Note: the PDK is modified. The flow below ran on IHP SG13G2 with a modified .lib file, in which the cells' delays, pin capacitances and power were randomly rescaled. The results are therefore not those of the original IHP SG13G2. The other PDK files (.lef, .gds, wire RC) are unchanged.

**src/rtl/nbit_mosi_spi_receiver_pkg.sv**
```systemverilog
// Shared definitions for the N-byte MOSI SPI receiver: FSM state encoding
// and the default geometry of a frame.
package nbit_mosi_spi_receiver_pkg;

    localparam int DEF_WIDTH = 8;
    localparam int DEF_N     = 8;

    typedef enum logic {
        IDLE = 1'b0,
        RECV = 1'b1
    } state_t;

endpackage

```
**src/rtl/nbit_mosi_spi_receiver_sync_edge_detect.sv**
```systemverilog
// Two-flop synchronizer followed by a registered edge detector. RST_VAL sets
// every flop at reset, so a line that idles at RST_VAL shows no edge on release.
module sync_edge_detect
    import nbit_mosi_spi_receiver_pkg::*;
#(
    parameter logic RST_VAL = 1'b0
) (
    input  logic i_CLK,
    input  logic i_RST,
    input  logic i_ASYNC,
    output logic o_RISE,
    output logic o_FALL
);

    logic meta;
    logic sync;
    logic prev;

    // Synchronize the asynchronous line and keep one cycle of history for edges.
    always_ff @(posedge i_CLK or posedge i_RST) begin
        if (i_RST) begin
            meta <= RST_VAL;
            sync <= RST_VAL;
            prev <= RST_VAL;
        end else begin
            meta <= i_ASYNC;
            sync <= meta;
            prev <= sync;
        end
    end

    assign o_RISE = sync & ~prev;
    assign o_FALL = ~sync & prev;

endmodule

```
**src/rtl/nbit_mosi_spi_receiver.sv**
```systemverilog
// SPI slave receive path: collects N bytes of WIDTH bits (MSB first) per frame,
// with one D/C bit per byte. Short frames are delivered on CS release;
// a CS release mid-byte drops the partial byte and flags a frame error.
//
//   state | meaning
//   IDLE  | CS high, SCK ignored, waiting for a CS falling edge
//   RECV  | CS low, shifting bits and filling frame slots
module nbit_mosi_spi_receiver
    import nbit_mosi_spi_receiver_pkg::*;
#(
    parameter int WIDTH = DEF_WIDTH,
    parameter int N     = DEF_N
) (
    input  logic                   i_CLK,
    input  logic                   i_RST,
    input  logic                   i_SCK,
    input  logic                   i_CS,
    input  logic                   i_MOSI,
    input  logic                   i_DC,
    output logic [WIDTH*N-1:0]     o_DATA,
    output logic [N-1:0]           o_DC,
    output logic [WIDTH-1:0]       o_BYTE,
    output logic                   o_BYTE_VALID,
    output logic                   o_FRAME_VALID,
    output logic [$clog2(N+1)-1:0] o_N_RECEIVED,
    output logic                   o_ERR_FRAME,
    output logic                   o_BUSY
);

    localparam int BW = (WIDTH > 1) ? $clog2(WIDTH) : 1;
    localparam int CW = $clog2(N + 1);

    logic sck_rise;
    logic sck_fall_unused;
    logic cs_rise;
    logic cs_fall;

    sync_edge_detect #(.RST_VAL(1'b0)) u_sck_sync (
        .i_CLK   (i_CLK),
        .i_RST   (i_RST),
        .i_ASYNC (i_SCK),
        .o_RISE  (sck_rise),
        .o_FALL  (sck_fall_unused)
    );

    sync_edge_detect #(.RST_VAL(1'b1)) u_cs_sync (
        .i_CLK   (i_CLK),
        .i_RST   (i_RST),
        .i_ASYNC (i_CS),
        .o_RISE  (cs_rise),
        .o_FALL  (cs_fall)
    );

    logic mosi_d1, mosi_a;
    logic dc_d1, dc_a;

    // Delay MOSI and DC by the synchronizer depth so they line up with the SCK edge.
    always_ff @(posedge i_CLK or posedge i_RST) begin
        if (i_RST) begin
            mosi_d1 <= 1'b0;
            mosi_a  <= 1'b0;
            dc_d1   <= 1'b0;
            dc_a    <= 1'b0;
        end else begin
            mosi_d1 <= i_MOSI;
            mosi_a  <= mosi_d1;
            dc_d1   <= i_DC;
            dc_a    <= dc_d1;
        end
    end

    state_t             state;
    logic [WIDTH-1:0]   shift_q, shift_s;
    logic [BW-1:0]      bit_q, bit_s;
    logic [CW-1:0]      cnt_q, cnt_s;
    logic [WIDTH*N-1:0] buf_q, buf_s;
    logic [N-1:0]       dcb_q, dcb_s;
    logic               byte_done;
    logic               frame_full;

    // Apply this cycle's SCK edge first so a simultaneous CS rise sees updated counters.
    always_comb begin
        shift_s    = shift_q;
        bit_s      = bit_q;
        cnt_s      = cnt_q;
        buf_s      = buf_q;
        dcb_s      = dcb_q;
        byte_done  = 1'b0;
        frame_full = 1'b0;
        if (state == RECV && sck_rise) begin
            shift_s = {shift_q[WIDTH-2:0], mosi_a};
            if (bit_q == BW'(WIDTH - 1)) begin
                byte_done = 1'b1;
                bit_s     = '0;
                for (int k = 0; k < N; k++) begin
                    if (cnt_q == CW'(k)) begin
                        buf_s[k*WIDTH +: WIDTH] = shift_s;
                        dcb_s[k]                = dc_a;
                    end
                end
                if (cnt_q == CW'(N - 1)) begin
                    frame_full = 1'b1;
                    cnt_s      = '0;
                end else begin
                    cnt_s = cnt_q + 1'b1;
                end
            end else begin
                bit_s = bit_q + 1'b1;
            end
        end
    end

    // FSM, frame buffer and registered strobes/outputs.
    always_ff @(posedge i_CLK or posedge i_RST) begin
        if (i_RST) begin
            state         <= IDLE;
            shift_q       <= '0;
            bit_q         <= '0;
            cnt_q         <= '0;
            buf_q         <= '0;
            dcb_q         <= '0;
            o_DATA        <= '0;
            o_DC          <= '0;
            o_BYTE        <= '0;
            o_BYTE_VALID  <= 1'b0;
            o_FRAME_VALID <= 1'b0;
            o_N_RECEIVED  <= '0;
            o_ERR_FRAME   <= 1'b0;
        end else begin
            o_BYTE_VALID  <= 1'b0;
            o_FRAME_VALID <= 1'b0;
            o_ERR_FRAME   <= 1'b0;
            case (state)
                IDLE: begin
                    if (cs_fall) begin
                        state   <= RECV;
                        shift_q <= '0;
                        bit_q   <= '0;
                        cnt_q   <= '0;
                        buf_q   <= '0;
                        dcb_q   <= '0;
                    end
                end
                RECV: begin
                    shift_q <= shift_s;
                    bit_q   <= bit_s;
                    cnt_q   <= cnt_s;
                    buf_q   <= buf_s;
                    dcb_q   <= dcb_s;
                    if (byte_done) begin
                        o_BYTE       <= shift_s;
                        o_BYTE_VALID <= 1'b1;
                    end
                    // Full frame: deliver and restart slot filling so the next frame starts clean.
                    if (frame_full) begin
                        o_DATA        <= buf_s;
                        o_DC          <= dcb_s;
                        o_N_RECEIVED  <= CW'(N);
                        o_FRAME_VALID <= 1'b1;
                        buf_q         <= '0;
                        dcb_q         <= '0;
                    end
                    if (cs_rise) begin
                        state <= IDLE;
                        if (bit_s != '0) begin
                            o_ERR_FRAME <= 1'b1;
                        end
                        if (cnt_s != '0) begin
                            o_DATA        <= buf_s;
                            o_DC          <= dcb_s;
                            o_N_RECEIVED  <= cnt_s;
                            o_FRAME_VALID <= 1'b1;
                        end
                    end
                end
                default: state <= IDLE;
            endcase
        end
    end

    assign o_BUSY = (state == RECV);

endmodule
```
**config.mk**
```make
export PLATFORM = ihp-sg13g2
export DESIGN_NAME = nbit_mosi_spi_receiver
export DESIGN_NICKNAME = d
export VERILOG_FILES = /design/src/rtl/nbit_mosi_spi_receiver_pkg.sv /design/src/rtl/nbit_mosi_spi_receiver_sync_edge_detect.sv /design/src/rtl/nbit_mosi_spi_receiver.sv
export SDC_FILE = /design/constraint.sdc
export NUM_CORES = 1
export LEC_CHECK = 0
export BUFFER_PORTS_ARGS = -buffer_cell sg13g2_buf_2
export CAP_MARGIN = 20
export CORE_MARGIN = 20
export CORE_UTILIZATION = 45
export DETAILED_ROUTE_END_ITERATION = 8
export LIB_FILES = /design/modified/sg13g2_stdcell_typ_1p20V_25C.lib
export PLACE_DENSITY = 0.64
export SETUP_SLACK_MARGIN = 0.4
export SLEW_MARGIN = 20
export SYNTH_ARGS = -nofsm -noshare
export SYNTH_HDL_FRONTEND = slang
export SYNTH_HIERARCHICAL = 1
export SYNTH_SLANG_ARGS = --single-unit
```
**constraint.sdc**
```tcl
create_clock -name i_CLK -period 4.7 [get_ports i_CLK]
set_input_delay 1.175 -clock i_CLK [delete_from_list [all_inputs] [get_ports i_CLK]]
set_output_delay 1.175 -clock i_CLK [all_outputs]
set_load 0.02 [all_outputs]
```
**ihp-sg13g2_excerpts/config.mk**
```make
# From ihp-sg13g2/config.mk (excerpt)
# A value set with ?= is a default, which the design's own settings replace.
export DONT_USE_CELLS += \
sg13g2_lgcp_1 \
sg13g2_sighold \
sg13g2_slgcp_1 \
sg13g2_dfrbp_2
export MIN_ROUTING_LAYER    ?= Metal2
export MAX_ROUTING_LAYER    ?= Metal5
```
**ihp-sg13g2_excerpts/tech.lef**
```lef
# From ihp-sg13g2/lef/sg13g2_tech.lef (excerpt)
LAYER Metal1
  TYPE ROUTING ;
  DIRECTION HORIZONTAL ;
  PITCH 0.42 ;
  WIDTH 0.16 ;
END Metal1
LAYER Metal2
  TYPE ROUTING ;
  DIRECTION VERTICAL ;
  PITCH 0.48 ;
  WIDTH 0.20 ;
END Metal2
LAYER Metal3
  TYPE ROUTING ;
  DIRECTION HORIZONTAL ;
  PITCH 0.42 ;
  WIDTH 0.20 ;
END Metal3
LAYER Metal4
  TYPE ROUTING ;
  DIRECTION VERTICAL ;
  PITCH 0.48 ;
  WIDTH 0.20 ;
END Metal4
LAYER Metal5
  TYPE ROUTING ;
  DIRECTION HORIZONTAL ;
  PITCH 0.42 ;
  WIDTH 0.20 ;
END Metal5
# From ihp-sg13g2/lef/sg13g2_stdcell.lef (excerpt)
SITE CoreSite
  CLASS CORE ;
  SIZE 0.48 BY 3.78 ;
END CoreSite
```
**ihp-sg13g2_excerpts/setRC.tcl**
```tcl
# From ihp-sg13g2/setRC.tcl (excerpt)
# Resistance in kohm and capacitance in pF, per um of wire. Final timing uses extracted values instead.
set_layer_rc -layer Metal2 -resistance 2.53519E-03 -capacitance 1.69121E-04
set_layer_rc -layer Metal3 -resistance 1.54329E-03 -capacitance 1.82832E-04
set_layer_rc -layer Metal4 -resistance 6.31424E-04 -capacitance 1.66454E-04
set_layer_rc -layer Metal5 -resistance 6.84051E-04 -capacitance 8.57431E-05
set_wire_rc -signal -resistance 2.07259E-03 -capacitance 1.73072E-04
set_wire_rc -clock -resistance 2.48603E-03 -capacitance 1.44812E-04
```
**ihp-sg13g2_excerpts/modified/cells.lib**
```liberty
/* modified .lib: these are not the original PDK's values */
/* Excerpt of the modified library that the flow read. Cells: for some kinds of gate, the type with
   the most instances after synthesis of the first run. It also covers part of the worst setup path
   after synthesis of the first run. Some of that path's arcs have their delay table, with only the
   index points near the path's slews and loads. The other tables are samples, cut to their first
   index points. Everything else is left out. */
/* /design/modified/sg13g2_stdcell_typ_1p20V_25C.lib (modified) */
library (sg13g2_stdcell_typ_1p20V_25C) {
  delay_model : table_lookup;
  capacitive_load_unit (1,pf);
  leakage_power_unit : "1pW";
  time_unit : "1ns";
  voltage_unit : "1V";
  input_threshold_pct_fall : 50;
  input_threshold_pct_rise : 50;
  nom_voltage : 1.2;
  output_threshold_pct_fall : 50;
  output_threshold_pct_rise : 50;
  slew_lower_threshold_pct_fall : 20;
  slew_lower_threshold_pct_rise : 20;
  slew_upper_threshold_pct_fall : 80;
  slew_upper_threshold_pct_rise : 80;
  power_lut_template (POWER_7x7ds1) {
    variable_1 : input_transition_time;
    variable_2 : total_output_net_capacitance;
  }
  lu_table_template (TIMING_DELAY_7x7ds1) {
    variable_1 : input_net_transition;
    variable_2 : total_output_net_capacitance;
  }
  power_lut_template (passive_POWER_7x1ds1) {
    variable_1 : input_transition_time;
  }
  cell (sg13g2_a21oi_1) {
    area : 9.072;
    cell_leakage_power : 129.359;
    pin (Y) {
      direction : "output";
      function : "!((A1*A2)+B1)";
      timing () {
        related_pin : "A1";
        timing_sense : negative_unate;
        timing_type : combinational;
        cell_rise (TIMING_DELAY_7x7ds1) {
          index_1 ("0.0186, 0.0966");
          index_2 ("0.001, 0.0234, 0.039");
          values ( \
            "0.0478484, 0.182277, 0.274111", \
            "0.0741008, 0.215385, 0.307651" \
          );
        }
      }
    }
    pin (A1) {
      direction : "input";
      capacitance : 0.00280295;
    }
    pin (A2) {
      direction : "input";
      capacitance : 0.00283603;
    }
    pin (B1) {
      direction : "input";
      capacitance : 0.00267681;
    }
  }
  cell (sg13g2_and2_1) {
    area : 9.072;
    cell_leakage_power : 112.84;
    pin (X) {
      direction : "output";
      function : "(A*B)";
      timing () {
        related_pin : "A";
        timing_sense : positive_unate;
        timing_type : combinational;
        cell_rise (TIMING_DELAY_7x7ds1) {
          index_1 ("0.0186, 0.0966, 0.174");
          index_2 ("0.001, 0.0234");
          values ( \
            "0.0921535, 0.187764", \
            "0.136897, 0.233861", \
            "0.166259, 0.264371" \
          );
        }
      }
    }
    pin (A) {
      direction : "input";
      capacitance : 0.00216118;
    }
    pin (B) {
      direction : "input";
      capacitance : 0.0021557;
    }
  }
  cell (sg13g2_buf_1) {
    area : 7.2576;
    cell_leakage_power : 71.7061;
    pin (X) {
      direction : "output";
      function : "A";
    }
    pin (A) {
      direction : "input";
      capacitance : 0.00192388;
    }
  }
  cell (sg13g2_buf_4) {
    area : 14.5152;
    pin (X) {
      direction : "output";
      function : "A";
      timing () {
        related_pin : "A";
        timing_sense : positive_unate;
        timing_type : combinational;
        cell_fall (TIMING_DELAY_7x7ds1) {
          index_1 ("0.0186, 0.0966");
          index_2 ("0.001, 0.0936");
          values ( \
            "0.0949158, 0.192502", \
            "0.151765, 0.250884" \
          );
        }
      }
    }
    pin (A) {
      direction : "input";
      capacitance : 0.00314683;
    }
  }
  cell (sg13g2_dfrbpq_1) {
    area : 48.9888;
    cell_leakage_power : 362.466;
    pin (Q) {
      direction : "output";
      function : "IQ";
      timing () {
        related_pin : "CLK";
        timing_sense : non_unate;
        timing_type : rising_edge;
        cell_rise (TIMING_DELAY_7x7ds1) {
          index_1 ("0.0186, 0.0966");
          index_2 ("0.001, 0.0234, 0.039");
          values ( \
            "0.12505, 0.177245, 0.211898", \
            "0.155106, 0.207762, 0.242507" \
          );
        }
      }
    }
    pin (CLK) {
      direction : "input";
      capacitance : 0.00221574;
      internal_power () {
        rise_power (passive_POWER_7x1ds1) {
          index_1 ("0.0186, 0.0966, 0.174");
          values ( \
            "0.00806416, 0.00778216, 0.00780144" \
          );
        }
      }
    }
    pin (D) {
      direction : "input";
      capacitance : 0.0011357;
    }
    pin (RESET_B) {
      direction : "input";
      capacitance : 0.00406933;
    }
    ff (IQ,IQN) {
      clear : "RESET_B'";
      clocked_on : "CLK";
      next_state : "D";
    }
  }
  cell (sg13g2_inv_1) {
    area : 5.4432;
    cell_leakage_power : 72.4537;
    pin (Y) {
      direction : "output";
      function : "!(A)";
      timing () {
        related_pin : "A";
        timing_sense : negative_unate;
        timing_type : combinational;
        cell_rise (TIMING_DELAY_7x7ds1) {
          index_1 ("0.0186, 0.0966");
          index_2 ("0.001, 0.0234");
          values ( \
            "0.0213873, 0.0882928", \
            "0.0414267, 0.132474" \
          );
        }
      }
    }
    pin (A) {
      direction : "input";
      capacitance : 0.00260938;
    }
  }
  cell (sg13g2_mux2_1) {
    area : 18.144;
    cell_leakage_power : 206.925;
    pin (X) {
      direction : "output";
      function : "(!S*A0)+(S*A1)";
      timing () {
        related_pin : "A0";
        timing_sense : positive_unate;
        timing_type : combinational;
        cell_fall (TIMING_DELAY_7x7ds1) {
          index_1 ("0.0186, 0.0966, 0.174");
          index_2 ("0.001, 0.0234");
          values ( \
            "0.100101, 0.176764", \
            "0.132646, 0.210433", \
            "0.157303, 0.237425" \
          );
        }
      }
      internal_power () {
        related_pin : "S";
        rise_power (POWER_7x7ds1) {
          index_1 ("0.0186, 0.0966, 0.174");
          index_2 ("0.001, 0.0234, 0.039");
          values ( \
            "0.00717065, 0.00747132, 0.00749305", \
            "0.00709849, 0.00738392, 0.00743005", \
            "0.00707384, 0.00730334, 0.007352" \
          );
        }
      }
    }
    pin (A0) {
      direction : "input";
      capacitance : 0.00319763;
    }
    pin (A1) {
      direction : "input";
      capacitance : 0.0033173;
    }
    pin (S) {
      direction : "input";
      capacitance : 0.00580786;
    }
  }
  cell (sg13g2_nand2_1) {
    area : 7.2576;
    cell_leakage_power : 51.9972;
    pin (Y) {
      direction : "output";
      function : "!(A*B)";
      internal_power () {
        related_pin : "B";
        rise_power (POWER_7x7ds1) {
          index_1 ("0.0186, 0.0966");
          index_2 ("0.001, 0.0234");
          values ( \
            "0.00212915, 0.00229019", \
            "0.00196264, 0.0021416" \
          );
        }
      }
    }
    pin (A) {
      direction : "input";
      capacitance : 0.00300137;
    }
    pin (B) {
      direction : "input";
      capacitance : 0.00309724;
    }
  }
  cell (sg13g2_nand4_1) {
    area : 10.8864;
    pin (Y) {
      direction : "output";
      function : "!(A*B*C*D)";
      timing () {
        related_pin : "C";
        timing_sense : negative_unate;
        timing_type : combinational;
        cell_fall (TIMING_DELAY_7x7ds1) {
          index_1 ("0.0186, 0.0966, 0.174");
          index_2 ("0.001, 0.0234, 0.039");
          values ( \
            "0.0625599, 0.20312, 0.299901", \
            "0.0828236, 0.226811, 0.323921", \
            "0.0969828, 0.247404, 0.345063" \
          );
        }
      }
    }
    pin (A) {
      direction : "input";
      capacitance : 0.00298587;
    }
    pin (B) {
      direction : "input";
      capacitance : 0.00313075;
    }
    pin (C) {
      direction : "input";
      capacitance : 0.00315023;
    }
    pin (D) {
      direction : "input";
      capacitance : 0.00311931;
    }
  }
  cell (sg13g2_nor2b_1) {
    area : 9.072;
    pin (Y) {
      direction : "output";
      function : "!(A+!B_N)";
      timing () {
        related_pin : "B_N";
        timing_sense : positive_unate;
        timing_type : combinational;
        cell_rise (TIMING_DELAY_7x7ds1) {
          index_1 ("0.0186, 0.0966, 0.174");
          index_2 ("0.001, 0.0234");
          values ( \
            "0.0984901, 0.278383", \
            "0.144438, 0.324669", \
            "0.173975, 0.354455" \
          );
        }
      }
    }
    pin (A) {
      direction : "input";
      capacitance : 0.00309889;
    }
    pin (B_N) {
      direction : "input";
      capacitance : 0.00240189;
    }
  }
  cell (sg13g2_nor4_2) {
    area : 21.7728;
    cell_leakage_power : 125.707;
    pin (Y) {
      direction : "output";
      function : "!(A+B+C+D)";
    }
    pin (A) {
      direction : "input";
      capacitance : 0.00610441;
    }
    pin (B) {
      direction : "input";
      capacitance : 0.00606019;
    }
    pin (C) {
      direction : "input";
      capacitance : 0.00601238;
    }
    pin (D) {
      direction : "input";
      capacitance : 0.00586601;
    }
  }
  cell (sg13g2_o21ai_1) {
    area : 9.072;
    cell_leakage_power : 134.238;
    pin (Y) {
      direction : "output";
      function : "!((A1+A2)*B1)";
      timing () {
        related_pin : "A1";
        timing_sense : negative_unate;
        timing_type : combinational;
        cell_rise (TIMING_DELAY_7x7ds1) {
          index_1 ("0.0186, 0.0966, 0.174");
          index_2 ("0.001, 0.0234, 0.039");
          values ( \
            "0.0975886, 0.326495, 0.483237", \
            "0.139209, 0.373807, 0.530961", \
            "0.166271, 0.414297, 0.572027" \
          );
        }
      }
    }
    pin (A1) {
      direction : "input";
      capacitance : 0.00330412;
    }
    pin (A2) {
      direction : "input";
      capacitance : 0.00327379;
    }
    pin (B1) {
      direction : "input";
      capacitance : 0.00314544;
    }
  }
  cell (sg13g2_or4_1) {
    area : 14.5152;
    cell_leakage_power : 125.35;
    pin (X) {
      direction : "output";
      function : "(A+B+C+D)";
      timing () {
        related_pin : "A";
        timing_sense : positive_unate;
        timing_type : combinational;
        cell_rise (TIMING_DELAY_7x7ds1) {
          index_1 ("0.0186, 0.0966, 0.174");
          index_2 ("0.001, 0.0234, 0.039");
          values ( \
            "0.083762, 0.170117, 0.224906", \
            "0.137181, 0.223346, 0.278154", \
            "0.174095, 0.261791, 0.3164" \
          );
        }
      }
    }
    pin (A) {
      direction : "input";
      capacitance : 0.00199264;
    }
    pin (B) {
      direction : "input";
      capacitance : 0.00192281;
    }
    pin (C) {
      direction : "input";
      capacitance : 0.00189758;
    }
    pin (D) {
      direction : "input";
      capacitance : 0.00183436;
    }
  }
  cell (sg13g2_xnor2_1) {
    area : 14.5152;
    cell_leakage_power : 231.773;
    pin (Y) {
      direction : "output";
      function : "!(A^B)";
      timing () {
        related_pin : "A";
        timing_sense : non_unate;
        timing_type : combinational;
        cell_rise (TIMING_DELAY_7x7ds1) {
          index_1 ("0.0186, 0.0966, 0.174");
          index_2 ("0.001, 0.0234, 0.039");
          values ( \
            "0.0603797, 0.206921, 0.306745", \
            "0.090951, 0.242627, 0.342856", \
            "0.109942, 0.273467, 0.374562" \
          );
        }
      }
    }
    pin (A) {
      direction : "input";
      capacitance : 0.00545314;
    }
    pin (B) {
      direction : "input";
      capacitance : 0.00493566;
    }
  }
}
```
(results with the modified .lib)
# Cells and area after synthesis of the first run, for the excerpt's cell types

Instances and area:

| cell type        | count | area (um2) |
|---|---|---|
| dfrbpq_1         | 184   | 9,013.9 |
| mux2_1           | 134   | 2,431.3 |
| nand2_1          | 114   | 827.4 |
| o21ai_1          | 87    | 789.3 |
| inv_1            | 49    | 266.7 |
| buf_1            | 32    | 232.2 |
| a21oi_1          | 26    | 235.9 |
| and2_1           | 13    | 117.9 |
| buf_4            | 9     | 130.6 |
| nor4_2           | 6     | 130.6 |
| nor2b_1          | 5     | 45.4 |
| nand4_1          | 4     | 43.5 |
| or4_1            | 3     | 43.5 |
| xnor2_1          | 2     | 29.0 |
| other types (19) | 113   | 1,626.9 |
| all cells        | 781   | 15,964.3 |

# Worst setup path after synthesis of the first run, arc by arc

Ideal clock, no wire load.

Path kind: reg-to-reg
Clock arrival at the launching flip-flop: 0.0000 ns

Arc by arc:

| cell type | pins     | edge in and out | slew at the input (ns) | output load (pF) | cell delay (ns) |
|---|---|---|---|---|---|
| dfrbpq_1  | CLK to Q | rise to rise    | 0.0000                 | 0.0067           | 0.1312 |
| nor2b_1   | B_N to Y | rise to rise    | 0.0314                 | 0.0074           | 0.1574 |
| buf_8     | A to X   | rise to rise    | 0.1091                 | 0.0200           | 0.1599 |
| nand4_1   | C to Y   | rise to fall    | 0.0421                 | 0.0030           | 0.0814 |
| buf_4     | A to X   | fall to fall    | 0.0595                 | 0.0483           | 0.1750 |
| nor4_2    | B to Y   | fall to rise    | 0.0786                 | 0.0074           | 0.2253 |
| buf_8     | A to X   | rise to rise    | 0.1791                 | 0.0543           | 0.2147 |
| buf_8     | A to X   | rise to rise    | 0.0708                 | 0.0348           | 0.1437 |
| mux2_1    | S to X   | rise to fall    | 0.0500                 | 0.0032           | 0.1632 |
| mux2_1    | A0 to X  | fall to fall    | 0.0386                 | 0.0011           | 0.1089 |

Arrival time: 1.5608 ns
Required time: 4.6024 ns
Setup slack: 3.0416 ns

(results with the modified .lib)
==> results of run 1 <==
==> worst max-delay path, cell delays in order (launching register included) <==
cell and delay [ns]:
sg13g2_dfrbpq_1 0.15, sg13g2_nor2b_1 0.14, sg13g2_buf_1 0.25, sg13g2_buf_1 0.31, sg13g2_and4_1 0.37, sg13g2_a21oi_2 0.11, sg13g2_a22oi_1 0.17, sg13g2_buf_1 0.38
sg13g2_buf_1 0.39, sg13g2_buf_1 0.38, sg13g2_mux2_1 0.22
==> metrics by stage <==
stage / utilization [%] / setup slack (ns) / power, mW
6_report: 51.71 / 1.721 / 2.817
5_1_grt: 51.71 / 1.450 / 2.909
4_1_cts: 51.71 / 1.726 / 2.829
3_5_place_dp: 47.17 / 1.740 / 1.665
3_3_place_gp: 47.17 / 1.856 / 1.665
2_1_floorplan: - / 0.9198 / 1.648
==> power by group <==
| part | switching [mW] | internal [mW] |
|---|---|---|
| logic | 0.0703 | 0.0171 |
| clock network | 0.418 | 0.753 |
| registers | 0.00881 | 1.55 |
| total | 0.497 | 2.32 |
==> sequential cells by signal, indices dropped and copies added (netlist names), 3 cells and up <==
name and flops:
shift_q 7, dcb_q 8, buf_q 64, cnt_q 4, o_DC 8, bit_q 3, o_DATA 64, o_N_RECEIVED 4
o_BYTE 8
==> layout make-up <==
class / instances / share of cell area [%]
inverters: 49 / 1.484
flip-flops and latches: 184 / 50.15
repair buffers: 205 / 9.216
clock buffers: 57 / 8.772
multi-input cells: 465 / 30.38
==> how the worst min path moves through the flow <==
stage	start	endpoint	slack [ns]	depth (start not counted)
floorplan	dc_d1	dc_a	0.15	0
global placement	u_sck_sync/meta	u_sck_sync/sync	0.15	0
detailed placement	u_sck_sync/meta	u_sck_sync/sync	0.15	0
CTS	dc_d1	dc_a	0.16	0
global route	u_sck_sync/meta	u_sck_sync/sync	0.16	0
finish	u_sck_sync/meta	u_sck_sync/sync	0.15	0
==> routing by layer <==
metal / wire length [µm] / vias up / global-route usage, %
Metal4: 445 / 0 / 0.09330
Metal1: - / 3139 / -
Metal5: 0 / - / 0
Metal3: 13180 / 75 / 12.29
Metal2: 14180 / 2694 / 16.96
==> key figures, run 1 <==
Critical path
  • Critical path endpoint: o_DATA[19]
  • Nature of the critical path endpoint: flop
  • Type of the worst setup path: flop to flop
  • Worst reg2reg path depth: 10
  • Launch point of the critical path: u_sck_sync/sync
  • R2R Path Start: u_sck_sync/sync
  • Critical Path Fanout Max: 8
  • R2r endpoint: o_DATA[19]
  • Data required time of the worst path: 5.18 ns
  • Critical path launch point type: flop
  • CP arrival: 3.46 ns
  • FF-to-FF setup slack: 1.72 ns

Timing
  • Final setup vio count: 0
  • Final Hold Vio Count: 0
  • Final period demand of the worst path: 2.979 ns
  • Achievable frequency: 0.3357 GHz
  • Share of the cycle needed by the critical path after routing: 63.38%
  • Worst Max-Slew Pin Slew: 0.4949 ns
  • Setup_tns: 0 ns
  • Worst-case headroom to the max-slew limit: 80.26%
  • Number of max-fanout violations in the final report: 1
  • Final setup skew: 0.01605 ns
  • Tightest hold margin: 0.1534 ns
  • Final Slew Violations: 0
  • Unrepaired setup endpoints after global routing: no

Logic synthesis
  • Cell area after synthesis: 15960 µm²
  • Net count of the mapped netlist: 786
  • Cells after Synth: 780
  • Count of warnings emitted by yosys: 5
  • Syn_area_per_cell: 20.46 µm²

Routing
  • Number of DRC markers in iteration 0: 220
  • Routed Wire Length: 27800 µm
  • Average via count per standard cell: 6.154
  • DRC viols: 0
  • Antenna viol nets, final: 0
  • Detailed-route via count: 5908
  • First drt pass iteration count: 4
  • Routed WL per cell: 28.96 µm

Clock tree
  • Number of buffers added to fix hold violations after cts: 0
  • Clk sink count: 184
  • TritonCTS buffer count: 49
  • Setup fix buffers added after clock tree synthesis: 0
  • Clock Tree Buf Depth: 3
  • Clock edge transition at the registers on the reported setup and hold paths: 0.04 ns
  • Source-to-sink clock delay at the later pin of the worst-skew pair: 0.58 ns
  • CTS root buffer: sg13g2_buf_8
  • Post-cts gate resize count: 0
  • Clock tree from TritonCTS: built
  • Number of H-tree branching levels: 5

Cells and area
  • Leading cell type in the layout, fill and taps excluded: sg13g2_dfrbpq_1
  • Final instance area: 17980 µm²
  • Final standard cell count with taps included and fillers excluded: 960
  • Most frequent cells in the layout: sg13g2_dfrbpq_1 (184), sg13g2_mux2_1 (134), sg13g2_nand2_1 (114)
  • Diodes inserted: 0
  • Storage element area: 9014 µm²
  • Number of fillers in the final layout: 1914
  • Number of nets in the finished design: 960
  • Area used by multi-input combinational logic: 5461 µm²
  • Layout overhead on the synthesized area: 12.66%
  • Layout cell share with drive strength beyond 1: 16.77%

Die
  • Number of placement rows: 49
  • Die boundary height: 228.3 µm
  • Die Area: 52120 µm²
  • I/O pins: 94
  • Die width: 228.3 µm
  • Total number of tap cells: 0
  • Core Region: 34760 µm²
  • Initial cell density of the core: 45.90%

Global routing
  • First-pass GRT wire length: 43550 µm
  • Number of antenna violations at the first check in global routing: 0
  • Number of global-route vias before repair: 6352
  • Global-route usage over all layers: 7.216%
  • Grt ovf: 0
  • Pin count of the biggest net entering global routing: 17

Power and ir drop
  • Largest voltage drop on the vdd net: 4832 µV
  • Cell leakage power: 1057 nW
  • Pwr Density: 156.7 nW/µm²

Place
  • Placed Cells: 903
  • Cell Area, Placed: 16400 µm²
  • Half-perimeter wire length after placement: 20940 µm
  • GPL Wtd Cong: 0.5115
  • Port bufs: 93

Flow run
  • Max Cap Violations: 0

Status
  • Violated checks: max-fanout violations
  • Outcome: complete, but fails checks

Hold path
  • Worst Hold Class: flop to flop
Power figures use the tool's default switching activity.
==> run 2: changes to the inputs <==
PLACE_DENSITY = 0.67   (was 0.64)
clock period = 2.5 ns   (was 4.7 ns; I/O delays follow)
(results with the modified .lib)
==> run 2 against run 1 <==
The flow still finishes with violations (max-fanout violations). Clock power is 90% higher. Sequential cell count stayed put. First-iteration DRC count is 11% lower. Largest cell class unchanged. Worst hold slack better by 0.00087 ns. Wire length is 2.1% higher.
==> key figures, run 2 (synthesized netlist as in run 1, its figures left out) <==
Cells and area
  • Storage element area: 9014 µm² (unchanged)
  • Final standard cell count with taps included and fillers excluded: 991 (was 960)
  • Layout cell share with drive strength beyond 1: 19.48% (was 16.77%)
  • Leading cell type in the layout, fill and taps excluded: sg13g2_dfrbpq_1 (unchanged)
  • Area used by multi-input combinational logic: 5469 µm² (was 5461 µm²)
  • Most frequent cells in the layout: sg13g2_dfrbpq_1 (184), sg13g2_mux2_1 (134), sg13g2_buf_2 (124) (was sg13g2_dfrbpq_1 (184), sg13g2_mux2_1 (134), sg13g2_nand2_1 (114))
  • Number of nets in the finished design: 991 (was 960)
  • Layout overhead on the synthesized area: 14.67% (was 12.66%)
  • Largest registers in the final layout: buf_q (64), o_DATA (64) (unchanged)
  • Final instance area: 18300 µm² (was 17980 µm²)
  • Number of fillers in the final layout: 1876 (was 1914)
  • Utilization of the core after routing: 52.63% (was 51.71%)
  • Diodes inserted: 0 (unchanged)

Critical path
  • Critical Path Fanout Max: 8 (unchanged)
  • Cell Chain, Critical Path: buf_1 > buf_1 > nand2b_1 > nor4_2 > buf_1 > mux2_1 > mux2_1 (was nor2b_1 > buf_1 > buf_1 > and4_1 > a21oi_2 > a22oi_1 > buf_1 > buf_1 > buf_1 > mux2_1)
  • Data required time of the worst path: 2.97 ns (was 5.18 ns)
  • Cell family with most CP delay: buffers and inverters (unchanged)
  • CP arrival: 2.44 ns (was 3.46 ns)
  • Type of the worst setup path: flop to flop (unchanged)
  • Critical path buffers and inverters: 3 (was 5)
  • Crit path max-delay cell type: sg13g2_buf_1 (unchanged)
  • Critical path launch point type: flop (unchanged)
  • Most repeated library cell on the critical path: sg13g2_buf_1 (unchanged)
  • Nature of the critical path endpoint: flop (unchanged)
  • Peak per-stage delay on the critical path: 0.34 ns (was 0.39 ns)

Timing
  • Achievable frequency: 0.5077 GHz (was 0.3357 GHz)
  • Final setup vio count: 0 (unchanged)
  • Number of max-fanout violations in the final report: 1 (unchanged)
  • Final period demand of the worst path: 1.970 ns (was 2.979 ns)
  • Worst Max-Slew Pin Slew: 0.4163 ns (was 0.4949 ns)
  • Final Slew Violations: 0 (unchanged)
  • Worst-case headroom to the max-slew limit: 83.40% (was 80.26%)
  • Unrepaired setup endpoints after global routing: no (unchanged)
  • Final Hold Vio Count: 0 (unchanged)
  • Setup_tns: 0 ns (unchanged)
  • Share of the cycle needed by the critical path after routing: 78.79% (was 63.38%)
  • Final setup skew: 0.01057 ns (was 0.01605 ns)

Clock tree
  • Clock tree from TritonCTS: built (unchanged)
  • Clock Tree Buf Depth: 3 (unchanged)
  • TritonCTS buffer count: 49 (unchanged)
  • Clk sink count: 184 (unchanged)
  • Clock edge transition at the registers on the reported setup and hold paths: 0.04 ns (about the same)
  • Number of buffers added to fix hold violations after cts: 0 (unchanged)
  • Source-to-sink clock delay at the later pin of the worst-skew pair: 0.57 ns (was 0.58 ns)
  • CTS root buffer: sg13g2_buf_8 (unchanged)
  • Number of H-tree branching levels: 5 (unchanged)

Routing
  • Antenna viol nets, final: 0 (unchanged)
  • First drt pass iteration count: 4 (unchanged)
  • Routed Wire Length: 28400 µm (was 27800 µm)
  • Routed WL per cell: 28.66 µm (was 28.96 µm)
  • Detailed-route via count: 6002 (was 5908)
  • Number of DRC markers in iteration 0: 195 (was 220)
  • DRC viols: 0 (unchanged)
  • Average via count per standard cell: 6.057 (was 6.154)

Global routing
  • Number of antenna violations at the first check in global routing: 0 (unchanged)
  • Global-route usage over all layers: 7.242% (was 7.216%)
  • First-pass GRT wire length: 43380 µm (was 43550 µm)
  • Pin count of the biggest net entering global routing: 17 (unchanged)
  • Grt ovf: 0 (unchanged)
  • Number of global-route vias before repair: 6316 (was 6352)

Die
  • Die Area: 52120 µm² (unchanged)
  • Die boundary height: 228.3 µm (unchanged)
  • Total number of tap cells: 0 (unchanged)
  • Number of placement rows: 49 (unchanged)
  • I/O pins: 94 (unchanged)
  • Initial cell density of the core: 45.90% (unchanged)
  • Core Region: 34760 µm² (unchanged)
  • Die width: 228.3 µm (unchanged)

Power and ir drop
  • Sequential share of power: 55.1% (was 55.3%)
  • Largest voltage drop on the vdd net: 5871 µV (was 4832 µV)
  • Pwr Density: 290.6 nW/µm² (was 156.7 nW/µm²)
  • Share of total power in combinational logic: 3.2% (was 3.1%)
  • Clk pwr share: 41.7% (was 41.6%)
  • Switching share of total power: 17.97% (was 17.65%)
  • Cell leakage power: 1044 nW (was 1057 nW)
  • Internal portion of total power: 4.361 mW (was 2.319 mW)
  • Switching power: 0.9555 mW (was 0.4972 mW)
  • Total power: 5.318 mW (was 2.817 mW)

Status
  • Outcome: complete, but fails checks (unchanged)
  • Violated checks: max-fanout violations (unchanged)

Place
  • Port bufs: 93 (unchanged)
  • Cell Area, Placed: 16560 µm² (was 16400 µm²)
  • Half-perimeter wire length after placement: 21300 µm (was 20940 µm)
  • GPL Wtd Cong: 0.5030 (was 0.5115)
  • Placed Cells: 921 (was 903)

Hold path
  • Worst Hold Class: flop to flop (unchanged)

Flow run
  • Max Cap Violations: 0 (unchanged)
[run 2: cell count changes in the layout (fill, tap and decap cells not counted)]
cell / before / now
sg13g2_and2_1: 13 / 12
sg13g2_nor2b_1: 4 / 3
sg13g2_inv_2: 0 / 1
sg13g2_and4_1: 4 / 3
sg13g2_inv_1: 49 / 48
sg13g2_and4_2: 0 / 1
sg13g2_nor2b_2: 2 / 3
sg13g2_and2_2: 1 / 2
sg13g2_buf_1: 112 / 115
sg13g2_buf_8: 33 / 34
sg13g2_buf_2: 101 / 124
sg13g2_buf_4: 0 / 4
[run 2: worst paths after layout]
path                                startpoint             end  slack, ns  cells after the start
worst max-delay path                  cnt_q[1]         o_DC[2]       0.53                      7
max in group asynchronous                i_RST        dcb_q[3]       1.34                      4
min in group asynchronous                i_RST  u_cs_sync/prev       0.34                      2
worst min-delay path            u_cs_sync/meta  u_cs_sync/sync       0.15                      0
worst min register to register  u_cs_sync/meta  u_cs_sync/sync       0.15                      0
worst max register to register        cnt_q[1]         o_DC[2]       0.53                      7
[run 2: layout make-up]
type	count	share of cell area, %
clock buffer	57	8.618
inverter	49	1.468
multi-input combinational	465	29.89
sequential	184	49.27
timing repair buffer	236	10.76
[run 2: metrics by stage]
step                      worst slack, ns  hold WS [ns]
after floorplan                    0.4671        0.1453
after global placement             0.3186        0.1456
after detailed placement           0.2272        0.1458
after CTS                          0.3849        0.1215
after global routing               0.3816       0.09817
final                              0.5304        0.1543
[run 2: what timing repair did]
item	4_1_cts	5_1_grt
setup endpoints to repair	61	103
endpoints found under the hold margin	0	0
cloned	0	0
gates resized for setup	8	13
pin swaps	2	6
setup buffers	3	10
[run 2: metal layers]
layer	routed length, µm	track usage, %	up-vias
Metal2	14330	16.84	2714
Metal5	0	0	-
Metal4	532	0	0
Metal1	-	-	3194
Metal3	13540	12.55	94
[run 2: worst register-to-register path, stage by stage, from the launching register on]
cell and delay (ns):
sg13g2_dfrbpq_1 0.19, sg13g2_buf_1 0.25, sg13g2_buf_1 0.33, sg13g2_nand2b_1 0.14, sg13g2_nor4_2 0.28, sg13g2_buf_1 0.34, sg13g2_mux2_1 0.23, sg13g2_mux2_1 0.12
[run 2: power groups by stage]
| stage | Sequential [mW] | Combinational, mW | Clock, mW |
|---|---|---|---|
| floorplan | 2.96 | 0.125 | 0 |
| global placement | 2.97 | 0.164 | 0 |
| detailed placement | 2.97 | 0.167 | 0 |
| CTS | 2.93 | 0.168 | 2.24 |
| global route | 2.93 | 0.188 | 2.37 |
| finish | 2.93 | 0.170 | 2.22 |
==> run 3: changes to the inputs <==
clock period = 1.6 ns   (was 2.5 ns; I/O delays follow)
(results with the modified .lib)
==> run 3 against run 2 <==
Highest routed layer is now Metal5. Clock-buffer cell count unchanged. Total power increased by 59%. First-iteration DRC count increased by 140%. Worst hold slack got worse by 0.032 ns. Fmax increased by 0.50%. Sequential share of layout area decreased by 9.0 points. The run ends with max-fanout violations, negative setup slack unresolved. Non-clock buffer count increased by 203. Wire length increased by 17%. Sequential power increased by 56%. Via count increased by 14%.
==> key figures, run 3 (synthesized netlist as in run 1, its figures left out) <==
Cells and area
  • Most frequent cells in the layout: sg13g2_buf_1 (240), sg13g2_buf_8 (164), sg13g2_mux2_1 (134) (was sg13g2_dfrbpq_1 (184), sg13g2_mux2_1 (134), sg13g2_buf_2 (124))
  • Final instance area: 22770 µm² (was 18300 µm²)
  • Layout cell share with drive strength beyond 1: 32.66% (was 19.48%)
  • Number of fillers in the final layout: 1550 (was 1876)
  • Layout overhead on the synthesized area: 42.69% (was 14.67%)
  • Final standard cell count with taps included and fillers excluded: 1194 (was 991)
  • Largest registers in the final layout: buf_q (64), o_DATA (64) (unchanged)
  • Leading cell type in the layout, fill and taps excluded: sg13g2_buf_1 (was sg13g2_dfrbpq_1)
  • Storage element area: 9170 µm² (was 9014 µm²)
  • Diodes inserted: 0 (unchanged)
  • Number of nets in the finished design: 1194 (was 991)
  • Area used by multi-input combinational logic: 5621 µm² (was 5469 µm²)

Power and ir drop
  • Total power: 8.439 mW (was 5.318 mW)
  • Switching share of total power: 18.15% (was 17.97%)
  • Pwr Density: 370.7 nW/µm² (was 290.6 nW/µm²)
  • Largest voltage drop on the vdd net: 12700 µV (was 5871 µV)
  • Cell leakage power: 862.6 nW (was 1044 nW)
  • Clk pwr share: 41.1% (was 41.7%)
  • Internal portion of total power: 6.906 mW (was 4.361 mW)
  • Sequential share of power: 54.3% (was 55.1%)
  • Share of total power in combinational logic: 4.6% (was 3.2%)
  • Switching power: 1.531 mW (was 0.9555 mW)

Critical path
  • Critical path launch point type: flop (unchanged)
  • Crit path max-delay cell type: sg13g2_nor4_2 (was sg13g2_buf_1)
  • R2r endpoint: o_DATA[45] (was o_DC[2])
  • R2R Path Start: u_sck_sync/sync (was cnt_q[1])
  • FF-to-FF setup slack: -0.36 ns (was 0.53 ns)
  • Data required time of the worst path: 2.07 ns (was 2.97 ns)
  • Cell Chain, Critical Path: nor2b_2 > buf_1 > nand4_1 > buf_2 > buf_8 > buf_1 > nor4_2 > buf_8 > mux2_1 > mux2_1 (was buf_1 > buf_1 > nand2b_1 > nor4_2 > buf_1 > mux2_1 > mux2_1)
  • Type of the worst setup path: flop to flop (unchanged)
  • Critical Path Fanout Max: 8 (unchanged)
  • CP arrival: 2.43 ns (was 2.44 ns)
  • Worst reg2reg path depth: 10 (was 7)
  • Peak per-stage delay on the critical path: 0.28 ns (was 0.34 ns)
  • Nature of the critical path endpoint: flop (unchanged)

Timing
  • Tightest hold margin: 0.1226 ns (was 0.1543 ns)
  • Worst-case headroom to the max-slew limit: 81.78% (was 83.40%)
  • Unrepaired setup endpoints after global routing: yes (was no)
  • Final period demand of the worst path: 1.960 ns (was 1.970 ns)
  • Number of max-fanout violations in the final report: 1 (unchanged)
  • Final setup vio count: 160 (was 0)
  • Final Slew Violations: 0 (unchanged)
  • Worst Max-Slew Pin Slew: 0.4569 ns (was 0.4163 ns)
  • Final setup skew: 0.007802 ns (was 0.01057 ns)
  • Final Hold Vio Count: 0 (unchanged)
  • Achievable frequency: 0.5103 GHz (was 0.5077 GHz)
  • Final critical-path setup slack: -0.3598 ns (was 0.5304 ns)
  • Share of the cycle needed by the critical path after routing: 122.5% (was 78.79%)

Routing
  • Detailed-route via count: 6848 (was 6002)
  • Routed Wire Length: 33320 µm (was 28400 µm)
  • Metal4 routed WL: 1121 µm (was 532 µm)
  • Number of DRC markers in iteration 0: 467 (was 195)
  • DRC viols: 0 (unchanged)
  • Antenna viol nets, final: 0 (unchanged)
  • Metal3 layer wire length in the routed design: 14290 µm (was 13540 µm)
  • Sum of routed wire segments on Metal2: 17800 µm (was 14330 µm)
  • First drt pass iteration count: 4 (unchanged)
  • Uppermost layer routed: Metal5 (was Metal4)
  • Routed WL per cell: 27.91 µm (was 28.66 µm)
  • Average via count per standard cell: 5.735 (was 6.057)

Global routing
  • Number of global-route vias before repair: 7105 (was 6316)
  • Pin count of the biggest net entering global routing: 17 (unchanged)
  • Global-route usage over all layers: 8.215% (was 7.242%)
  • Number of antenna violations at the first check in global routing: 0 (unchanged)
  • Grt ovf: 0 (unchanged)
  • First-pass GRT wire length: 49080 µm (was 43380 µm)

Place
  • Placed Cells: 986 (was 921)
  • Port bufs: 93 (unchanged)
  • Half-perimeter wire length after placement: 21840 µm (was 21300 µm)
  • Cell Area, Placed: 17120 µm² (was 16560 µm²)
  • GPL Wtd Cong: 0.5018 (was 0.5030)

Die
  • Initial cell density of the core: 45.90% (unchanged)
  • Die Area: 52120 µm² (unchanged)
  • Die width: 228.3 µm (unchanged)
  • Die boundary height: 228.3 µm (unchanged)
  • I/O pins: 94 (unchanged)
  • Core Region: 34760 µm² (unchanged)
  • Total number of tap cells: 0 (unchanged)
  • Number of placement rows: 49 (unchanged)

Clock tree
  • Clock Tree Buf Depth: 3 (unchanged)
  • Source-to-sink clock delay at the later pin of the worst-skew pair: 0.57 ns (about the same)
  • Clock edge transition at the registers on the reported setup and hold paths: 0.04 ns (about the same)
  • Clock tree from TritonCTS: built (unchanged)
  • Number of H-tree branching levels: 5 (unchanged)
  • CTS root buffer: sg13g2_buf_8 (unchanged)
  • Clk sink count: 184 (unchanged)
  • TritonCTS buffer count: 49 (unchanged)

Hold path
  • Worst Hold Class: primary input to asynchronous set/reset pin (was flop to flop)

Status
  • Violated checks: max-fanout violations, negative setup slack (was max-fanout violations)
  • Outcome: complete, but fails checks (unchanged)

Flow run
  • Max Cap Violations: 0 (unchanged)
-- run 3: cell count changes in the layout (fill, tap and decap cells not counted), moves of 4 or more --
cell	change
sg13g2_a21oi_1	-7
sg13g2_a21oi_2	+7
sg13g2_buf_1	+125
sg13g2_buf_16	+17
sg13g2_buf_2	-74
sg13g2_buf_8	+130
sg13g2_dfrbpq_1	-86
sg13g2_dfrbpq_2	+86
sg13g2_dlygate4sd3_1	+4
sg13g2_nand2_1	-25
sg13g2_nand2_2	+25
-- run 3: how the worst max path moves through the flow --
stage	startpoint	endpoint	slack [ns]	cells past startpoint
finish	u_sck_sync/sync	o_DATA[45]	-0.36	10
CTS	u_sck_sync/sync	o_DATA[23]	-0.21	9
detailed placement	u_sck_sync/sync	buf_q[51]	-0.27	9
global placement	u_sck_sync/sync	buf_q[50]	-0.20	9
floorplan	u_sck_sync/sync	o_DC[2]	0.02	9
global route	u_sck_sync/sync	o_DATA[31]	-0.45	9
-- run 3: what timing repair did --
item / in CTS / in global routing
pin swaps: 25 / 39
hold buffers: 4 / 0
gates resized for setup: 289 / 78
setup buffers: 101 / 46
endpoints found under the setup margin: 258 / 260
hold endpoints to repair: 4 / 0
-- run 3: cell type report --
class | instances | share of cell area [%]
Timing Repair Buffer | 439 | 26.89
Multi-Input combinational cell | 465 | 24.69
Inverter | 49 | 1.219
Clock buffer | 57 | 6.925
Sequential cell | 184 | 40.28
-- run 3: through the flow --
| step | utilization, % | setup WS [ns] | setup TNS, ns |
|---|---|---|---|
| floorplan | - | 0.01698 | 0 |
| global placement | 49.26 | -0.2010 | -15.30 |
| detailed placement | 49.26 | -0.2691 | -20.01 |
| CTS | 62.50 | -0.2140 | -16.91 |
| global route | 65.49 | -0.4527 | -49.89 |
| finish | 65.49 | -0.3598 | -33.07 |
-- run 3: power groups by stage --
stage,logic [mW],clock network [mW],registers [mW]
2_1_floorplan,0.199,0,4.62
3_3_place_gp,0.285,0,4.63
3_5_place_dp,0.290,0,4.63
4_1_cts,0.340,3.49,4.58
5_1_grt,0.424,3.71,4.58
6_report,0.391,3.46,4.58
-- run 3: worst max-delay path: cells and delay by family, from the launching register on --
kind,cells,cell delay (ns)
buffers and inverters,5,0.83
AND/OR/NAND/NOR,3,0.56
multiplexers,2,0.33
flip-flops,1,0.15
-- run 3: per-layer routing --
metal	vias to the layer above	GRT usage, %
Metal4	5	0
Metal3	156	13.40
Metal1	3610	-
Metal2	3077	20.19
Metal5	-	0
